Note: the PDK is modified. The flow below ran on IHP SG13G2 with a modified .lib file, in which the cells' delays, pin capacitances and power were randomly rescaled. The results are therefore not those of the original IHP SG13G2. The other PDK files (.lef, .gds, wire RC) are unchanged.

### config.mk
export PLATFORM = ihp-sg13g2
export DESIGN_NAME = regfile_sb
export DESIGN_NICKNAME = d
export VERILOG_FILES = /design/src/rtl/regfile_pkg.sv /design/src/rtl/regfile_scoreboard.sv /design/src/rtl/regfile_sb.sv
export SDC_FILE = /design/constraint.sdc
export NUM_CORES = 2
export LEC_CHECK = 0
export ABC_CLOCK_PERIOD_IN_PS = 3200
export BUFFER_PORTS_ARGS = -buffer_cell sg13g2_buf_2
export CORE_AREA = 35 35 463 466
export DETAILED_ROUTE_END_ITERATION = 12
export DIE_AREA = 0 0 498 501
export GPL_ROUTABILITY_DRIVEN = 0
export LIB_FILES = /design/modified/sg13g2_stdcell_typ_1p20V_25C.lib
export PLACE_DENSITY = 0.9
export SLEW_MARGIN = 20
export SYNTH_ARGS = -nofsm -noshare
export SYNTH_HDL_FRONTEND = slang
export SYNTH_SLANG_ARGS = --single-unit
### constraint.sdc
create_clock -name Clk -period 3.2 [get_ports Clk]
set_clock_uncertainty 0.1 [all_clocks]
set_input_delay 0 -clock Clk [delete_from_list [all_inputs] [get_ports Clk]]
set_output_delay 0 -clock Clk [all_outputs]
set_load 0.01 [all_outputs]
### src/rtl/regfile_pkg.sv
// Shared constants and helpers for the register file with a busy-bit scoreboard.
//   DATA_W_DEF / ADDR_W_DEF : default register width and address width
//   ZERO_REG                : index of the hardwired-zero register
//   bypass_sel()            : condition under which a read returns the same-cycle write data
package regfile_pkg;

    localparam int unsigned DATA_W_DEF = 32;
    localparam int unsigned ADDR_W_DEF = 5;
    localparam int unsigned ZERO_REG   = 0;

    // A read port takes the incoming write data when a write is active to the
    // same, non-zero register in the same cycle.
    function automatic logic bypass_sel(
        input logic i_regwr,
        input logic i_addr_eq,
        input logic i_rs_nonzero
    );
        return i_regwr & i_addr_eq & i_rs_nonzero;
    endfunction

endpackage

### src/rtl/regfile_scoreboard.sv
// Busy-bit scoreboard: one busy bit per register, set by allocate, cleared by
// write, allocate winning on a same-register collision. Register 0 never busy.
// Ports:
//   i_clk, i_reset            : clock, synchronous active-high reset
//   i_alloc_en, i_alloc_addr  : mark a register busy at the edge
//   i_clr_en, i_clr_addr      : clear a register's busy bit at the edge (write)
//   i_rs1, i_rs2              : read addresses
//   o_busy1_nxt_c/o_busy2_nxt_c : post-edge busy state of i_rs1/i_rs2 (combinational)
module regfile_scoreboard
    import regfile_pkg::*;
#(
    parameter int unsigned ADDR_W = ADDR_W_DEF
) (
    input  logic              i_clk,
    input  logic              i_reset,
    input  logic              i_alloc_en,
    input  logic [ADDR_W-1:0] i_alloc_addr,
    input  logic              i_clr_en,
    input  logic [ADDR_W-1:0] i_clr_addr,
    input  logic [ADDR_W-1:0] i_rs1,
    input  logic [ADDR_W-1:0] i_rs2,
    output logic              o_busy1_nxt_c,
    output logic              o_busy2_nxt_c
);

    localparam int unsigned DEPTH = 1 << ADDR_W;

    logic [DEPTH-1:0] r_busy;
    logic [DEPTH-1:0] w_busy_nxt;

    // Next busy vector: allocate has priority over a same-register clear.
    always_comb begin
        w_busy_nxt = r_busy;
        for (int unsigned i = 1; i < DEPTH; i++) begin
            if (i_alloc_en && (i_alloc_addr == ADDR_W'(i))) begin
                w_busy_nxt[i] = 1'b1;
            end else if (i_clr_en && (i_clr_addr == ADDR_W'(i))) begin
                w_busy_nxt[i] = 1'b0;
            end
        end
        w_busy_nxt[ZERO_REG] = 1'b0;
    end

    // Busy vector state.
    always_ff @(posedge i_clk) begin
        if (i_reset) begin
            r_busy <= '0;
        end else begin
            r_busy <= w_busy_nxt;
        end
    end

    assign o_busy1_nxt_c = w_busy_nxt[i_rs1];
    assign o_busy2_nxt_c = w_busy_nxt[i_rs2];

endmodule

### src/rtl/regfile_sb.sv
// Register file with two registered read ports, one write port, write-to-read
// bypass and an integrated busy-bit scoreboard for hazard detection.
// Ports:
//   Clk, Reset          : clock, synchronous active-high reset
//   RS1, RS2, RdEn      : read addresses and read enable (outputs hold when RdEn=0)
//   RD, WData, RegWr    : write port
//   AllocEn, AllocAddr  : mark a register busy for an in-flight producer
//   RD1, RD2            : registered read data
//   Busy1, Busy2        : registered post-edge busy status of RS1/RS2
module regfile_sb
    import regfile_pkg::*;
#(
    parameter int unsigned DATA_W = DATA_W_DEF,
    parameter int unsigned ADDR_W = ADDR_W_DEF
) (
    input  logic              Clk,
    input  logic              Reset,
    input  logic [ADDR_W-1:0] RS1,
    input  logic [ADDR_W-1:0] RS2,
    input  logic              RdEn,
    input  logic [ADDR_W-1:0] RD,
    input  logic [DATA_W-1:0] WData,
    input  logic              RegWr,
    input  logic              AllocEn,
    input  logic [ADDR_W-1:0] AllocAddr,
    output logic [DATA_W-1:0] RD1,
    output logic [DATA_W-1:0] RD2,
    output logic              Busy1,
    output logic              Busy2
);

    localparam int unsigned DEPTH = 1 << ADDR_W;

    logic [DATA_W-1:0] r_regs [DEPTH];

    logic              w_wr_valid;
    logic              w_rs1_nz;
    logic              w_rs2_nz;
    logic [DATA_W-1:0] w_rd1_nxt;
    logic [DATA_W-1:0] w_rd2_nxt;
    logic              w_busy1_nxt;
    logic              w_busy2_nxt;

    assign w_wr_valid = RegWr && (RD != ADDR_W'(ZERO_REG));
    assign w_rs1_nz   = (RS1 != ADDR_W'(ZERO_REG));
    assign w_rs2_nz   = (RS2 != ADDR_W'(ZERO_REG));

    regfile_scoreboard #(
        .ADDR_W (ADDR_W)
    ) u_scoreboard (
        .i_clk         (Clk),
        .i_reset       (Reset),
        .i_alloc_en    (AllocEn),
        .i_alloc_addr  (AllocAddr),
        .i_clr_en      (w_wr_valid),
        .i_clr_addr    (RD),
        .i_rs1         (RS1),
        .i_rs2         (RS2),
        .o_busy1_nxt_c (w_busy1_nxt),
        .o_busy2_nxt_c (w_busy2_nxt)
    );

    // Read data selection: bypass from the same-cycle write, zero for register 0.
    always_comb begin
        w_rd1_nxt = '0;
        w_rd2_nxt = '0;
        if (bypass_sel(RegWr, RD == RS1, w_rs1_nz)) begin
            w_rd1_nxt = WData;
        end else if (w_rs1_nz) begin
            w_rd1_nxt = r_regs[RS1];
        end
        if (bypass_sel(RegWr, RD == RS2, w_rs2_nz)) begin
            w_rd2_nxt = WData;
        end else if (w_rs2_nz) begin
            w_rd2_nxt = r_regs[RS2];
        end
    end

    // Data array; register 0 is never written so it stays at its reset value.
    always_ff @(posedge Clk) begin
        if (Reset) begin
            for (int unsigned i = 0; i < DEPTH; i++) begin
                r_regs[i] <= '0;
            end
        end else if (w_wr_valid) begin
            r_regs[RD] <= WData;
        end
    end

    // Registered read ports; hold while RdEn is low.
    always_ff @(posedge Clk) begin
        if (Reset) begin
            RD1   <= '0;
            RD2   <= '0;
            Busy1 <= 1'b0;
            Busy2 <= 1'b0;
        end else if (RdEn) begin
            RD1   <= w_rd1_nxt;
            RD2   <= w_rd2_nxt;
            Busy1 <= w_busy1_nxt;
            Busy2 <= w_busy2_nxt;
        end
    end

endmodule

### ihp-sg13g2_excerpts/config.mk
# Some lines of ihp-sg13g2/config.mk
# The design's config.mk overrides what is set with ?=.
export DONT_USE_CELLS += \
sg13g2_lgcp_1 \
sg13g2_sighold \
sg13g2_slgcp_1 \
sg13g2_dfrbp_2
export CORE_MARGIN ?= 17.5
export PLACE_DENSITY ?= 0.65
export MIN_ROUTING_LAYER    ?= Metal2
export MAX_ROUTING_LAYER    ?= Metal5
### ihp-sg13g2_excerpts/tech.lef
# Some lines of ihp-sg13g2/lef/sg13g2_tech.lef
LAYER Metal1
  TYPE ROUTING ;
  DIRECTION HORIZONTAL ;
  PITCH 0.42 ;
  WIDTH 0.16 ;
END Metal1
LAYER Metal2
  TYPE ROUTING ;
  DIRECTION VERTICAL ;
  PITCH 0.48 ;
  WIDTH 0.20 ;
END Metal2
LAYER Metal3
  TYPE ROUTING ;
  DIRECTION HORIZONTAL ;
  PITCH 0.42 ;
  WIDTH 0.20 ;
END Metal3
LAYER Metal4
  TYPE ROUTING ;
  DIRECTION VERTICAL ;
  PITCH 0.48 ;
  WIDTH 0.20 ;
END Metal4
LAYER Metal5
  TYPE ROUTING ;
  DIRECTION HORIZONTAL ;
  PITCH 0.42 ;
  WIDTH 0.20 ;
END Metal5
# Some lines of ihp-sg13g2/lef/sg13g2_stdcell.lef
SITE CoreSite
  CLASS CORE ;
  SIZE 0.48 BY 3.78 ;
END CoreSite
### ihp-sg13g2_excerpts/setRC.tcl
# Some lines of ihp-sg13g2/setRC.tcl
# kohm/um and pF/um, for estimates until the routed wires are extracted.
set_layer_rc -layer Metal2 -resistance 2.53519E-03 -capacitance 1.69121E-04
set_layer_rc -layer Metal3 -resistance 1.54329E-03 -capacitance 1.82832E-04
set_layer_rc -layer Metal4 -resistance 6.31424E-04 -capacitance 1.66454E-04
set_layer_rc -layer Metal5 -resistance 6.84051E-04 -capacitance 8.57431E-05
set_wire_rc -signal -resistance 2.07259E-03 -capacitance 1.73072E-04
set_wire_rc -clock -resistance 2.48603E-03 -capacitance 1.44812E-04
### ihp-sg13g2_excerpts/modified/cells.lib
/* modified .lib (not the original values) */
/* An excerpt, not the whole library; the values are the modified ones that the flow read. Cells:
   for some kinds of gate, the type with the most total area after synthesis. Some cells of the
   worst setup path after layout are included. Some of that path's arcs have their delay table, with
   only the index points near the path's slews and loads. Of an arc's conditions, only those that
   set its delay on the path are kept. The other tables are samples, cut to their first index
   points. Everything else is left out. */
/* /design/modified/sg13g2_stdcell_typ_1p20V_25C.lib (modified) */
library (sg13g2_stdcell_typ_1p20V_25C) {
  delay_model : table_lookup;
  capacitive_load_unit (1,pf);
  leakage_power_unit : "1pW";
  time_unit : "1ns";
  voltage_unit : "1V";
  nom_voltage : 1.2;
  power_lut_template (POWER_7x7ds1) {
    variable_1 : input_transition_time;
    variable_2 : total_output_net_capacitance;
  }
  lu_table_template (TIMING_DELAY_7x7ds1) {
    variable_1 : input_net_transition;
    variable_2 : total_output_net_capacitance;
  }
  power_lut_template (passive_POWER_7x1ds1) {
    variable_1 : input_transition_time;
  }
  cell (sg13g2_a21oi_1) {
    area : 9.072;
    cell_leakage_power : 100.74;
    pin (Y) {
      direction : "output";
      function : "!((A1*A2)+B1)";
      timing () {
        related_pin : "A2";
        timing_sense : negative_unate;
        timing_type : combinational;
        cell_fall (TIMING_DELAY_7x7ds1) {
          index_1 ("0.0966, 0.174, 0.3294");
          index_2 ("0.001, 0.0234");
          values ( \
            "0.123293, 0.298491", \
            "0.155475, 0.353469", \
            "0.200236, 0.444137" \
          );
        }
      }
    }
    pin (A1) {
      direction : "input";
      capacitance : 0.0037674;
    }
    pin (A2) {
      direction : "input";
      capacitance : 0.00381186;
    }
    pin (B1) {
      direction : "input";
      capacitance : 0.00359786;
    }
  }
  cell (sg13g2_and2_1) {
    area : 9.072;
    cell_leakage_power : 154.123;
    pin (X) {
      direction : "output";
      function : "(A*B)";
      timing () {
        related_pin : "A";
        timing_sense : positive_unate;
        timing_type : combinational;
        cell_rise (TIMING_DELAY_7x7ds1) {
          index_1 ("0.0186, 0.0966, 0.174");
          index_2 ("0.001, 0.0234, 0.039");
          values ( \
            "0.10475, 0.21343, 0.28248", \
            "0.15561, 0.265827, 0.334758", \
            "0.188985, 0.300508, 0.369796" \
          );
        }
      }
    }
    pin (A) {
      direction : "input";
      capacitance : 0.00274596;
    }
    pin (B) {
      direction : "input";
      capacitance : 0.00273901;
    }
  }
  cell (sg13g2_buf_1) {
    area : 7.2576;
    cell_leakage_power : 177.61;
    pin (X) {
      direction : "output";
      function : "A";
    }
    pin (A) {
      direction : "input";
      capacitance : 0.00217285;
    }
  }
  cell (sg13g2_buf_8) {
    area : 23.5872;
    pin (X) {
      direction : "output";
      function : "A";
      timing () {
        related_pin : "A";
        timing_sense : positive_unate;
        timing_type : combinational;
        cell_rise (TIMING_DELAY_7x7ds1) {
          index_1 ("0.0186, 0.0966, 0.174, 0.3294");
          index_2 ("0.001, 0.1872");
          values ( \
            "0.0743076, 0.171186", \
            "0.124592, 0.223034", \
            "0.157307, 0.25836", \
            "0.204613, 0.311602" \
          );
        }
      }
    }
    pin (A) {
      direction : "input";
      capacitance : 0.00822315;
    }
  }
  cell (sg13g2_dfrbpq_1) {
    area : 48.9888;
    cell_leakage_power : 627.935;
    pin (Q) {
      direction : "output";
      function : "IQ";
      timing () {
        related_pin : "CLK";
        timing_sense : non_unate;
        timing_type : rising_edge;
        cell_rise (TIMING_DELAY_7x7ds1) {
          index_1 ("0.0186, 0.0966");
          index_2 ("0.001, 0.0234, 0.039");
          values ( \
            "0.232905, 0.330118, 0.394659", \
            "0.288886, 0.386956, 0.45167" \
          );
        }
      }
    }
    pin (CLK) {
      direction : "input";
      capacitance : 0.00282507;
      internal_power () {
        rise_power (passive_POWER_7x1ds1) {
          index_1 ("0.0186, 0.0966");
          values ( \
            "0.00894791, 0.00863501" \
          );
        }
      }
    }
    pin (D) {
      direction : "input";
      capacitance : 0.00144801;
    }
    pin (RESET_B) {
      direction : "input";
      capacitance : 0.00518839;
    }
    ff (IQ,IQN) {
      clear : "RESET_B'";
      clocked_on : "CLK";
      next_state : "D";
    }
  }
  cell (sg13g2_inv_1) {
    area : 5.4432;
    cell_leakage_power : 88.8345;
    pin (Y) {
      direction : "output";
      function : "!(A)";
      timing () {
        related_pin : "A";
        timing_sense : negative_unate;
        timing_type : combinational;
        cell_rise (TIMING_DELAY_7x7ds1) {
          index_1 ("0.0186, 0.0966, 0.174");
          index_2 ("0.001, 0.0234");
          values ( \
            "0.0289962, 0.119705", \
            "0.0561651, 0.179604", \
            "0.0697376, 0.227052" \
          );
        }
      }
    }
    pin (A) {
      direction : "input";
      capacitance : 0.00349829;
    }
  }
  cell (sg13g2_mux4_1) {
    area : 38.1024;
    cell_leakage_power : 618.417;
    pin (X) {
      direction : "output";
      function : "(A0*(!S0*!S1))+(A1*(S0*!S1))+(A2*(!S0*S1))+(A3*(S0*S1))";
      timing () {
        related_pin : "A0";
        timing_sense : positive_unate;
        timing_type : combinational;
        cell_fall (TIMING_DELAY_7x7ds1) {
          index_1 ("0.0186, 0.0966, 0.174");
          index_2 ("0.001, 0.0234, 0.039");
          values ( \
            "0.326618, 0.48796, 0.568915", \
            "0.391676, 0.553805, 0.633883", \
            "0.442378, 0.605709, 0.686056" \
          );
        }
      }
      internal_power () {
        related_pin : "S1";
        rise_power (POWER_7x7ds1) {
          index_1 ("0.0186, 0.0966, 0.174");
          index_2 ("0.001, 0.0234, 0.039");
          values ( \
            "0.00594918, 0.00618854, 0.0062251", \
            "0.0061839, 0.00647382, 0.00649286", \
            "0.00640146, 0.00662074, 0.00667834" \
          );
        }
      }
    }
    pin (A0) {
      direction : "input";
      capacitance : 0.00225374;
    }
    pin (A1) {
      direction : "input";
      capacitance : 0.00223539;
    }
    pin (A2) {
      direction : "input";
      capacitance : 0.00225265;
    }
    pin (A3) {
      direction : "input";
      capacitance : 0.00230268;
    }
    pin (S0) {
      direction : "input";
      capacitance : 0.00668151;
    }
    pin (S1) {
      direction : "input";
      capacitance : 0.00406462;
    }
  }
  cell (sg13g2_nand2_1) {
    area : 7.2576;
    cell_leakage_power : 126.743;
    pin (Y) {
      direction : "output";
      function : "!(A*B)";
      internal_power () {
        related_pin : "B";
        rise_power (POWER_7x7ds1) {
          index_1 ("0.0186, 0.0966");
          index_2 ("0.001, 0.0234, 0.039");
          values ( \
            "0.00132352, 0.00142363, 0.00140688", \
            "0.00122002, 0.00133127, 0.00133479" \
          );
        }
      }
    }
    pin (A) {
      direction : "input";
      capacitance : 0.00242418;
    }
    pin (B) {
      direction : "input";
      capacitance : 0.00250162;
    }
  }
  cell (sg13g2_nand2b_1) {
    area : 9.072;
    pin (Y) {
      direction : "output";
      function : "!(!A_N*B)";
      timing () {
        related_pin : "A_N";
        timing_sense : positive_unate;
        timing_type : combinational;
        cell_fall (TIMING_DELAY_7x7ds1) {
          index_1 ("0.0966, 0.174");
          index_2 ("0.001, 0.0234");
          values ( \
            "0.129007, 0.260422", \
            "0.156182, 0.288002" \
          );
        }
      }
    }
    pin (A_N) {
      direction : "input";
      capacitance : 0.00188343;
    }
    pin (B) {
      direction : "input";
      capacitance : 0.00254131;
    }
  }
  cell (sg13g2_nor2_1) {
    area : 7.2576;
    cell_leakage_power : 81.265;
    pin (Y) {
      direction : "output";
      function : "!(A+B)";
      timing () {
        related_pin : "B";
        timing_sense : negative_unate;
        timing_type : combinational;
        cell_fall (TIMING_DELAY_7x7ds1) {
          index_1 ("0.0966, 0.174, 0.3294, 0.6408");
          index_2 ("0.001, 0.0234");
          values ( \
            "0.0838012, 0.232375", \
            "0.105815, 0.299065", \
            "0.133606, 0.398784", \
            "0.169408, 0.544723" \
          );
        }
      }
    }
    pin (A) {
      direction : "input";
      capacitance : 0.00270621;
    }
    pin (B) {
      direction : "input";
      capacitance : 0.00259796;
    }
  }
  cell (sg13g2_o21ai_1) {
    area : 9.072;
    cell_leakage_power : 111.443;
    pin (Y) {
      direction : "output";
      function : "!((A1+A2)*B1)";
      timing () {
        related_pin : "B1";
        timing_sense : negative_unate;
        timing_type : combinational;
        when : "(!A1 * A2)";
        cell_rise (TIMING_DELAY_7x7ds1) {
          index_1 ("0.0186, 0.0966, 0.174");
          index_2 ("0.001, 0.0234");
          values ( \
            "0.0401033, 0.15891", \
            "0.0764878, 0.225302", \
            "0.0956438, 0.280678" \
          );
        }
      }
    }
    pin (A1) {
      direction : "input";
      capacitance : 0.00343898;
    }
    pin (A2) {
      direction : "input";
      capacitance : 0.00340741;
    }
    pin (B1) {
      direction : "input";
      capacitance : 0.00327382;
    }
  }
  cell (sg13g2_or4_1) {
    area : 14.5152;
    cell_leakage_power : 116.662;
    pin (X) {
      direction : "output";
      function : "(A+B+C+D)";
      timing () {
        related_pin : "A";
        timing_sense : positive_unate;
        timing_type : combinational;
        cell_rise (TIMING_DELAY_7x7ds1) {
          index_1 ("0.0186, 0.0966");
          index_2 ("0.001, 0.0234, 0.039");
          values ( \
            "0.123617, 0.25106, 0.331918", \
            "0.202453, 0.329616, 0.410502" \
          );
        }
      }
    }
    pin (A) {
      direction : "input";
      capacitance : 0.00284664;
    }
    pin (B) {
      direction : "input";
      capacitance : 0.00274687;
    }
    pin (C) {
      direction : "input";
      capacitance : 0.00271083;
    }
    pin (D) {
      direction : "input";
      capacitance : 0.00262052;
    }
  }
  cell (sg13g2_tiehi) {
    area : 7.2576;
    cell_leakage_power : 86.5185;
    pin (L_HI) {
      direction : "output";
      function : "1";
    }
  }
  cell (sg13g2_xnor2_1) {
    area : 14.5152;
    cell_leakage_power : 185.029;
    pin (Y) {
      direction : "output";
      function : "!(A^B)";
      timing () {
        related_pin : "A";
        timing_sense : non_unate;
        timing_type : combinational;
        cell_rise (TIMING_DELAY_7x7ds1) {
          index_1 ("0.0186, 0.0966");
          index_2 ("0.001, 0.0234");
          values ( \
            "0.109336, 0.374694", \
            "0.164695, 0.439352" \
          );
        }
      }
    }
    pin (A) {
      direction : "input";
      capacitance : 0.00624019;
    }
    pin (B) {
      direction : "input";
      capacitance : 0.00564802;
    }
  }
}
Results with the modified .lib:
## Word-level counts from Yosys, hierarchy flattened

Memory sizes are Yosys's and may differ from the RTL's.
Index checks and enable logic that the tools add are counted.

| word-level totals | value |
|---|---|
| output and inout bits | 66 |
| input bits | 57 |
| memories | 1 |
| RAM bits | 1,024 |
| word-level logic and storage cells | 221 |
| bits in registers | 97 |

| operators by class | value |
|---|---|
| bitwise gates (word level) | 4 |
| multiplexer cells | 78 |
| reduce and logical (&&, ||, !) cells | 67 |
| magnitude comparators | 2 |
| eq/ne operators | 64 |

Memory list:

| name | depth | width | rd ports | clocked after memory_dff | write ports | RTL line | RTL |
|---|---|---|---|---|---|---|---|
| r_regs | 32 | 32 | 2 | 0 | 32 | regfile_sb.sv:34 | `logic [DATA_W-1:0] r_regs [DEPTH];` |

Operators by type and width:

| operator | number |
|---|---|
| 5-bit == test, second input constant | 32 |
| 32-bit two-way mux | 5 |
| 5-bit by 4-bit == test with 1-bit output, second input constant | 16 |
| 1-bit two-way mux | 70 |
| 1-bit logical AND | 63 |
| 5-bit by 3-bit == test with 1-bit output, second input constant | 8 |
| 32-bit OR reduction | 1 |
| 5-bit by 2-bit == test with 1-bit output, second input constant | 4 |
| 5-bit nonzero test | 3 |
| 5-bit by 6-bit less-than comparator with 1-bit output, second input constant | 2 |
| 1-bit binary-select mux with 5-bit select | 2 |
| 5-bit by 1-bit == test with 1-bit output, second input constant | 2 |
| 5-bit == test | 2 |
| 5-bit two-way mux | 1 |
| 1-bit AND | 4 |

## Longest topological paths before layout

| depth | value |
|---|---|
| depth after elaboration | 7 |
| depth in mapped cells | 12 |
| depth with buffers taken out | 7 |

## By module

From an unflattened synthesis, not the netlist that was laid out.

| second synthesis, totals | value |
|---|---|
| cell total of the unflattened synthesis | 6,595 |
| area, all modules | 118,272.9 um^2 |

Modules (own cells, without submodules):

| module | sequential area each (um^2) | cells an instance | instances | area an instance (um^2) |
|---|---|---|---|---|
| regfile_sb | 51,830.2 | 6,323 | 1 | 114,191.8 |
| regfile_scoreboard | 1,518.7 | 272 | 1 | 4,081.2 |

## Least setup slack after synthesis

No wires, ideal clock.

| timing path | value |
|---|---|
| kind | input port to flip-flop |
| start point | input port RS1[0] |
| end point | register RD1[17] |
| data arrival time | 1,927 ps |
| stages on the path | 10 |
| slack | 951 ps |
| cell sequence | buf_8 -> buf_4 -> buf_4 -> mux4_1 -> mux4_1 -> nand2b_1 -> o21ai_1 -> nor2_1 -> a21oi_1 -> a21oi_1 |

| between the ends | value |
|---|---|
| cells in the longest elaborated chain, start to end | 4 |

Ends and longest elaborated chain:

| item | RTL line | RTL |
|---|---|---|
| start, declared | regfile_sb.sv:18 | `input logic [ADDR_W-1:0] RS1,` |
| parallel branches: the longest is 3 deep, another holds memory read 32 x 32 bit | n/a |  |
| 32-bit two-way mux (*) | regfile_sb.sv:67 | `if (bypass_sel(RegWr, RD == RS1, w_rs1_nz)) begin` |
| end signal, assigned | regfile_sb.sv:98 | `RD1 <= w_rd1_nxt;` |
| end, declared | regfile_sb.sv:26 | `output logic [DATA_W-1:0] RD1,` |

Mark *: on every way between the ends.
A chain may end at the register's enable or synchronous reset.

## Final worst setup path

| timing path | value |
|---|---|
| start point | input port RS1[0] |
| end point | register RD1[14] |

Same word-level chain as after synthesis.

## The excerpt's cells in the synthesized netlist

Cells by type:

| library cell | number | total area (um^2) |
|---|---|---|
| dfrbpq_1 | 1,089 | 53,348.8 |
| mux4_1 | 584 | 22,251.8 |
| nand2_1 | 2,003 | 14,537.0 |
| a21oi_1 | 616 | 5,588.4 |
| o21ai_1 | 586 | 5,316.2 |
| buf_1 | 444 | 3,222.4 |
| nor2_1 | 123 | 892.7 |
| nand2b_1 | 79 | 716.7 |
| buf_8 | 19 | 448.2 |
| and2_1 | 43 | 390.1 |
| inv_1 | 45 | 244.9 |
| xnor2_1 | 5 | 72.6 |
| or4_1 | 3 | 43.5 |
| tiehi | 1 | 7.3 |
| types not in the excerpt (26) | 594 | 7,353.2 |
| all cells | 6,234 | 114,433.7 |

## Cell delays on the worst setup path of the routed design

Loads are pin plus wire capacitance. Wire resistance can move a delay away from a plain table lookup.

| launch | value |
|---|---|
| kind | input port to flip-flop |
| arrival at the input port | 0.0000 ns |

Arcs:

| library cell | pins | edge in and out | wire delay to the input (ns) | input transition (ns) | load capacitance (pF) | cell delay (ns) |
|---|---|---|---|---|---|---|
| buf_2 | A->X | rise->rise | 0.0001 | 0.0002 | 0.1532 | 0.3457 |
| buf_4 | A->X | rise->rise | 0.0134 | 0.4214 | 0.0568 | 0.3417 |
| buf_8 | A->X | rise->rise | 0.0021 | 0.1110 | 0.0635 | 0.1632 |
| buf_1 | A->X | rise->rise | 0.0009 | 0.0616 | 0.0784 | 0.3809 |
| mux4_1 | S0->X | rise->fall | 0.0019 | 0.4283 | 0.0123 | 0.7241 |
| mux4_1 | A0->X | fall->fall | 0.0003 | 0.1496 | 0.0133 | 0.5155 |
| nand2b_1 | A_N->Y | fall->fall | 0.0003 | 0.1574 | 0.0096 | 0.2006 |
| o21ai_1 | B1->Y | fall->rise | 0.0002 | 0.1278 | 0.0108 | 0.1560 |
| nor2_1 | B->Y | rise->fall | 0.0002 | 0.2502 | 0.0102 | 0.2136 |
| a21oi_1 | B1->Y | fall->rise | 0.0002 | 0.1684 | 0.0113 | 0.2710 |
| a21oi_1 | A2->Y | rise->fall | 0.0002 | 0.2398 | 0.0066 | 0.2287 |

| end of the path | value |
|---|---|
| data arrival time | 3.5608 ns |
| data required time | 3.4677 ns |
| slack | -0.0931 ns |

Results with the modified .lib:
==> results_dict.tcl <==
set metrics [dict create \
    max_slew_margin_pct 60.22 \
    rsz0062_at_grt "no" \
    ir_drop_mv 9.718 \
    final_antenna_net_count 0 \
    fin_crit_sh_pct 102.9 \
    whs_ps 109.5 \
    finalHoldViolations 0 \
    diodes 0 \
    synth.avg_cell_area_um2 18.36 \
    drt-metal2-wl_mm 152.6 \
    drtIter0Drc 10390 \
    synth_seq_cells 1089 \
    yosys_most_used_dff "dfrbpq_1" \
    fillCellCount 6141 \
    ys_top_cells_by_area "dfrbpq_1, mux4_1, nand2_1" \
    finalSetupViolations 5 \
    totalWireLength_mm 408.5 \
    cp-start-kind "input port" \
    route.metal4.wl_mm 103.8 \
    ctsHtreeMaxLevel 5 \
    slew_violations 0 \
    holdCritPathClass "in -> reg" \
    drv_cap 0 \
    cts_buffer_depth 4 \
    synth.most_common_cell "nand2_1" \
    dieHeight_um 501 \
    clkLatencyLatePin_ps 590 \
    die_x_um 498 \
    dp.cells 7771 \
    synth_common_cells "nand2_1, dfrbpq_1, a21oi_1" \
    setup_ws_ps -93.06 \
    dp_slack_ps -295.7 \
    yosysTopAreaCellShare_pct 46.62 \
    design.die.area_um2 249500 \
    fin_crit_ps 3293 \
    wl_metal3_mm 145.1 \
    arrival_ps 3560 \
    syn_area_um2 114400 \
    vias 68320 \
    wl_per_cell_um 51.00 \
    grt_pass1_vias 62540 \
    clk_pin_slew_ps 40 \
    row_count 113 \
    status "finished with violations" \
    fin_nets 8058 \
    yosys.area.top_type "dfrbpq_1" \
    powerDensity_nw_per_um2 243.0 \
    layout-drive-gt1-share_pct 6.754 \
    area_growth_syn_to_layout_pct 18.31 \
    numPortBuffers 122 \
    grt_usage_pct 20.23 \
    grt.overflow.total 0 \
    cts_tree "built" \
    syn_inst 6234 \
    ys.warnings.count 1 \
    path_class "in -> reg" \
    synth_cell_types 40 \
    drv_fanout 1 \
    crit_fanout 8 \
    clkSinkCount 1089 \
    antenna_found_initial 1 \
    routed_via_density 8.529 \
    grt_pass1_wl_mm 572.5 \
    end_kind "flop" \
    taps 0 \
    violations "fanout limit, setup timing" \
    crit_required_ps 3470 \
    drc_errors 0 \
    worstMarginPinSlew_ps 997.4 \
    io_pins 123 \
    start_util_pct 62.64 \
    dp_hpwl_mm 239.4 \
    cts_setup_buffers 0 \
    grt_max_degree 17 \
    root_buffer "buf_16" \
    p_leak_uw 5.869 \
    layoutNonFillerInstCount 8010 \
    yosysSeqAreaShare_pct 46.62 \
    cts_made_buffers 186 \
    coreArea_um2 182700 \
    max_freq_mhz 303.7 \
    dr.pass1.iters 5 \
]
[worst paths after layout]
check	startpoint	endpoint	slack (ps)	depth (start not counted)
max reg2reg	r_regs[22][25]$_SDFFCE_PN0P_	RD2[25]$_SDFFE_PP0P_	230	4
min	WData[17]	r_regs[20][17]$_SDFFCE_PN0P_	110	4
max	RS1[0]	RD1[14]$_SDFFE_PP0P_	-90	11
min reg2reg	r_regs[29][22]$_SDFFCE_PN0P_	r_regs[29][22]$_SDFFCE_PN0P_	380	2
[sequential cells by signal, indices dropped and copies added (netlist names)]
signal and cells:
RD2 32, RD1 32, Busy2 1, Busy1 1
r_regs 992, u_scoreboard.r_busy 31
[stage by stage]
stage	area, um2	utilization (%)	setup TNS (ps)	total power, uW
5_1_grt	135400	74.11	0	33150
6_report	135400	74.11	-188.0	32900
2_1_floorplan	122300	-	0	16750
4_1_cts	135400	74.11	0	32230
3_3_place_gp	125800	68.86	-486.7	17280
3_5_place_dp	125800	68.86	-1091	17340
[critical path, stage by stage]
cell	delay [ps]
buf_2	350
buf_4	340
buf_8	160
buf_1	380
mux4_1	720
mux4_1	520
nand2b_1	200
o21ai_1	160
nor2_1	210
a21oi_1	270
a21oi_1	230
[cell usage in the layout, fill, tap and decap left out, drive strengths merged, types with 3 or more instances in the layout]
cell type / instances
or2: 3
tiehi: 1089
a21oi: 617
nand2: 2004
nor2: 126
nand3: 34
buf: 1391
dlygate4sd3: 42
mux4: 584
mux2: 96
and2: 43
dfrbpq: 1089
nor2b: 18
xnor2: 5
xor2: 3
a21o: 8
a221oi: 44
nand2b: 80
nand4: 8
nor4: 5
a22oi: 62
o21ai: 586
inv: 46
or4: 3
nor3: 17
[kinds of logic after synthesis]
| logic type | count (synthesis) | synth area share (%) |
|---|---|---|
| AOI/OAI and AO/OA | 1317 | 10.78 |
| xor gates and xnor gates | 8 | 0.1015 |
| buffers and inverters | 791 | 6.157 |
| DFF | 1089 | 46.62 |
| muxes | 680 | 20.97 |
| other | 1 | 0.006342 |
| and+or+nand+nor | 2348 | 15.37 |
[per-layer routing]
metal	global-route usage [%]	part of all wire [%]
Metal2	46.53	37
Metal3	26.00	36
Metal4	11.05	25
Metal5	0.4479	1.7
[report_power, final]
part | switching, uW | internal [uW]
registers | 99.5 | 15000
logic | 1380 | 1010
clock network | 4850 | 10500
[layout make-up]
type,count,area (um2),share of cell area (%)
clock buffer,197,8900,6.573
timing repair buffer,1236,10950,8.088
inverter,46,252.2,0.1863
sequential,1089,53350,39.40
multi-input combinational,4353,54030,39.91
tie,1089,7904,5.838
[timing repair]
item | in CTS | in global routing
hold buffers | 42 | 0
hold endpoints to repair | 411 | 0
endpoints found under the setup margin | 0 | 4
resized for setup | 0 | 3
No activity file was read; power rests on OpenSTA's default activity.
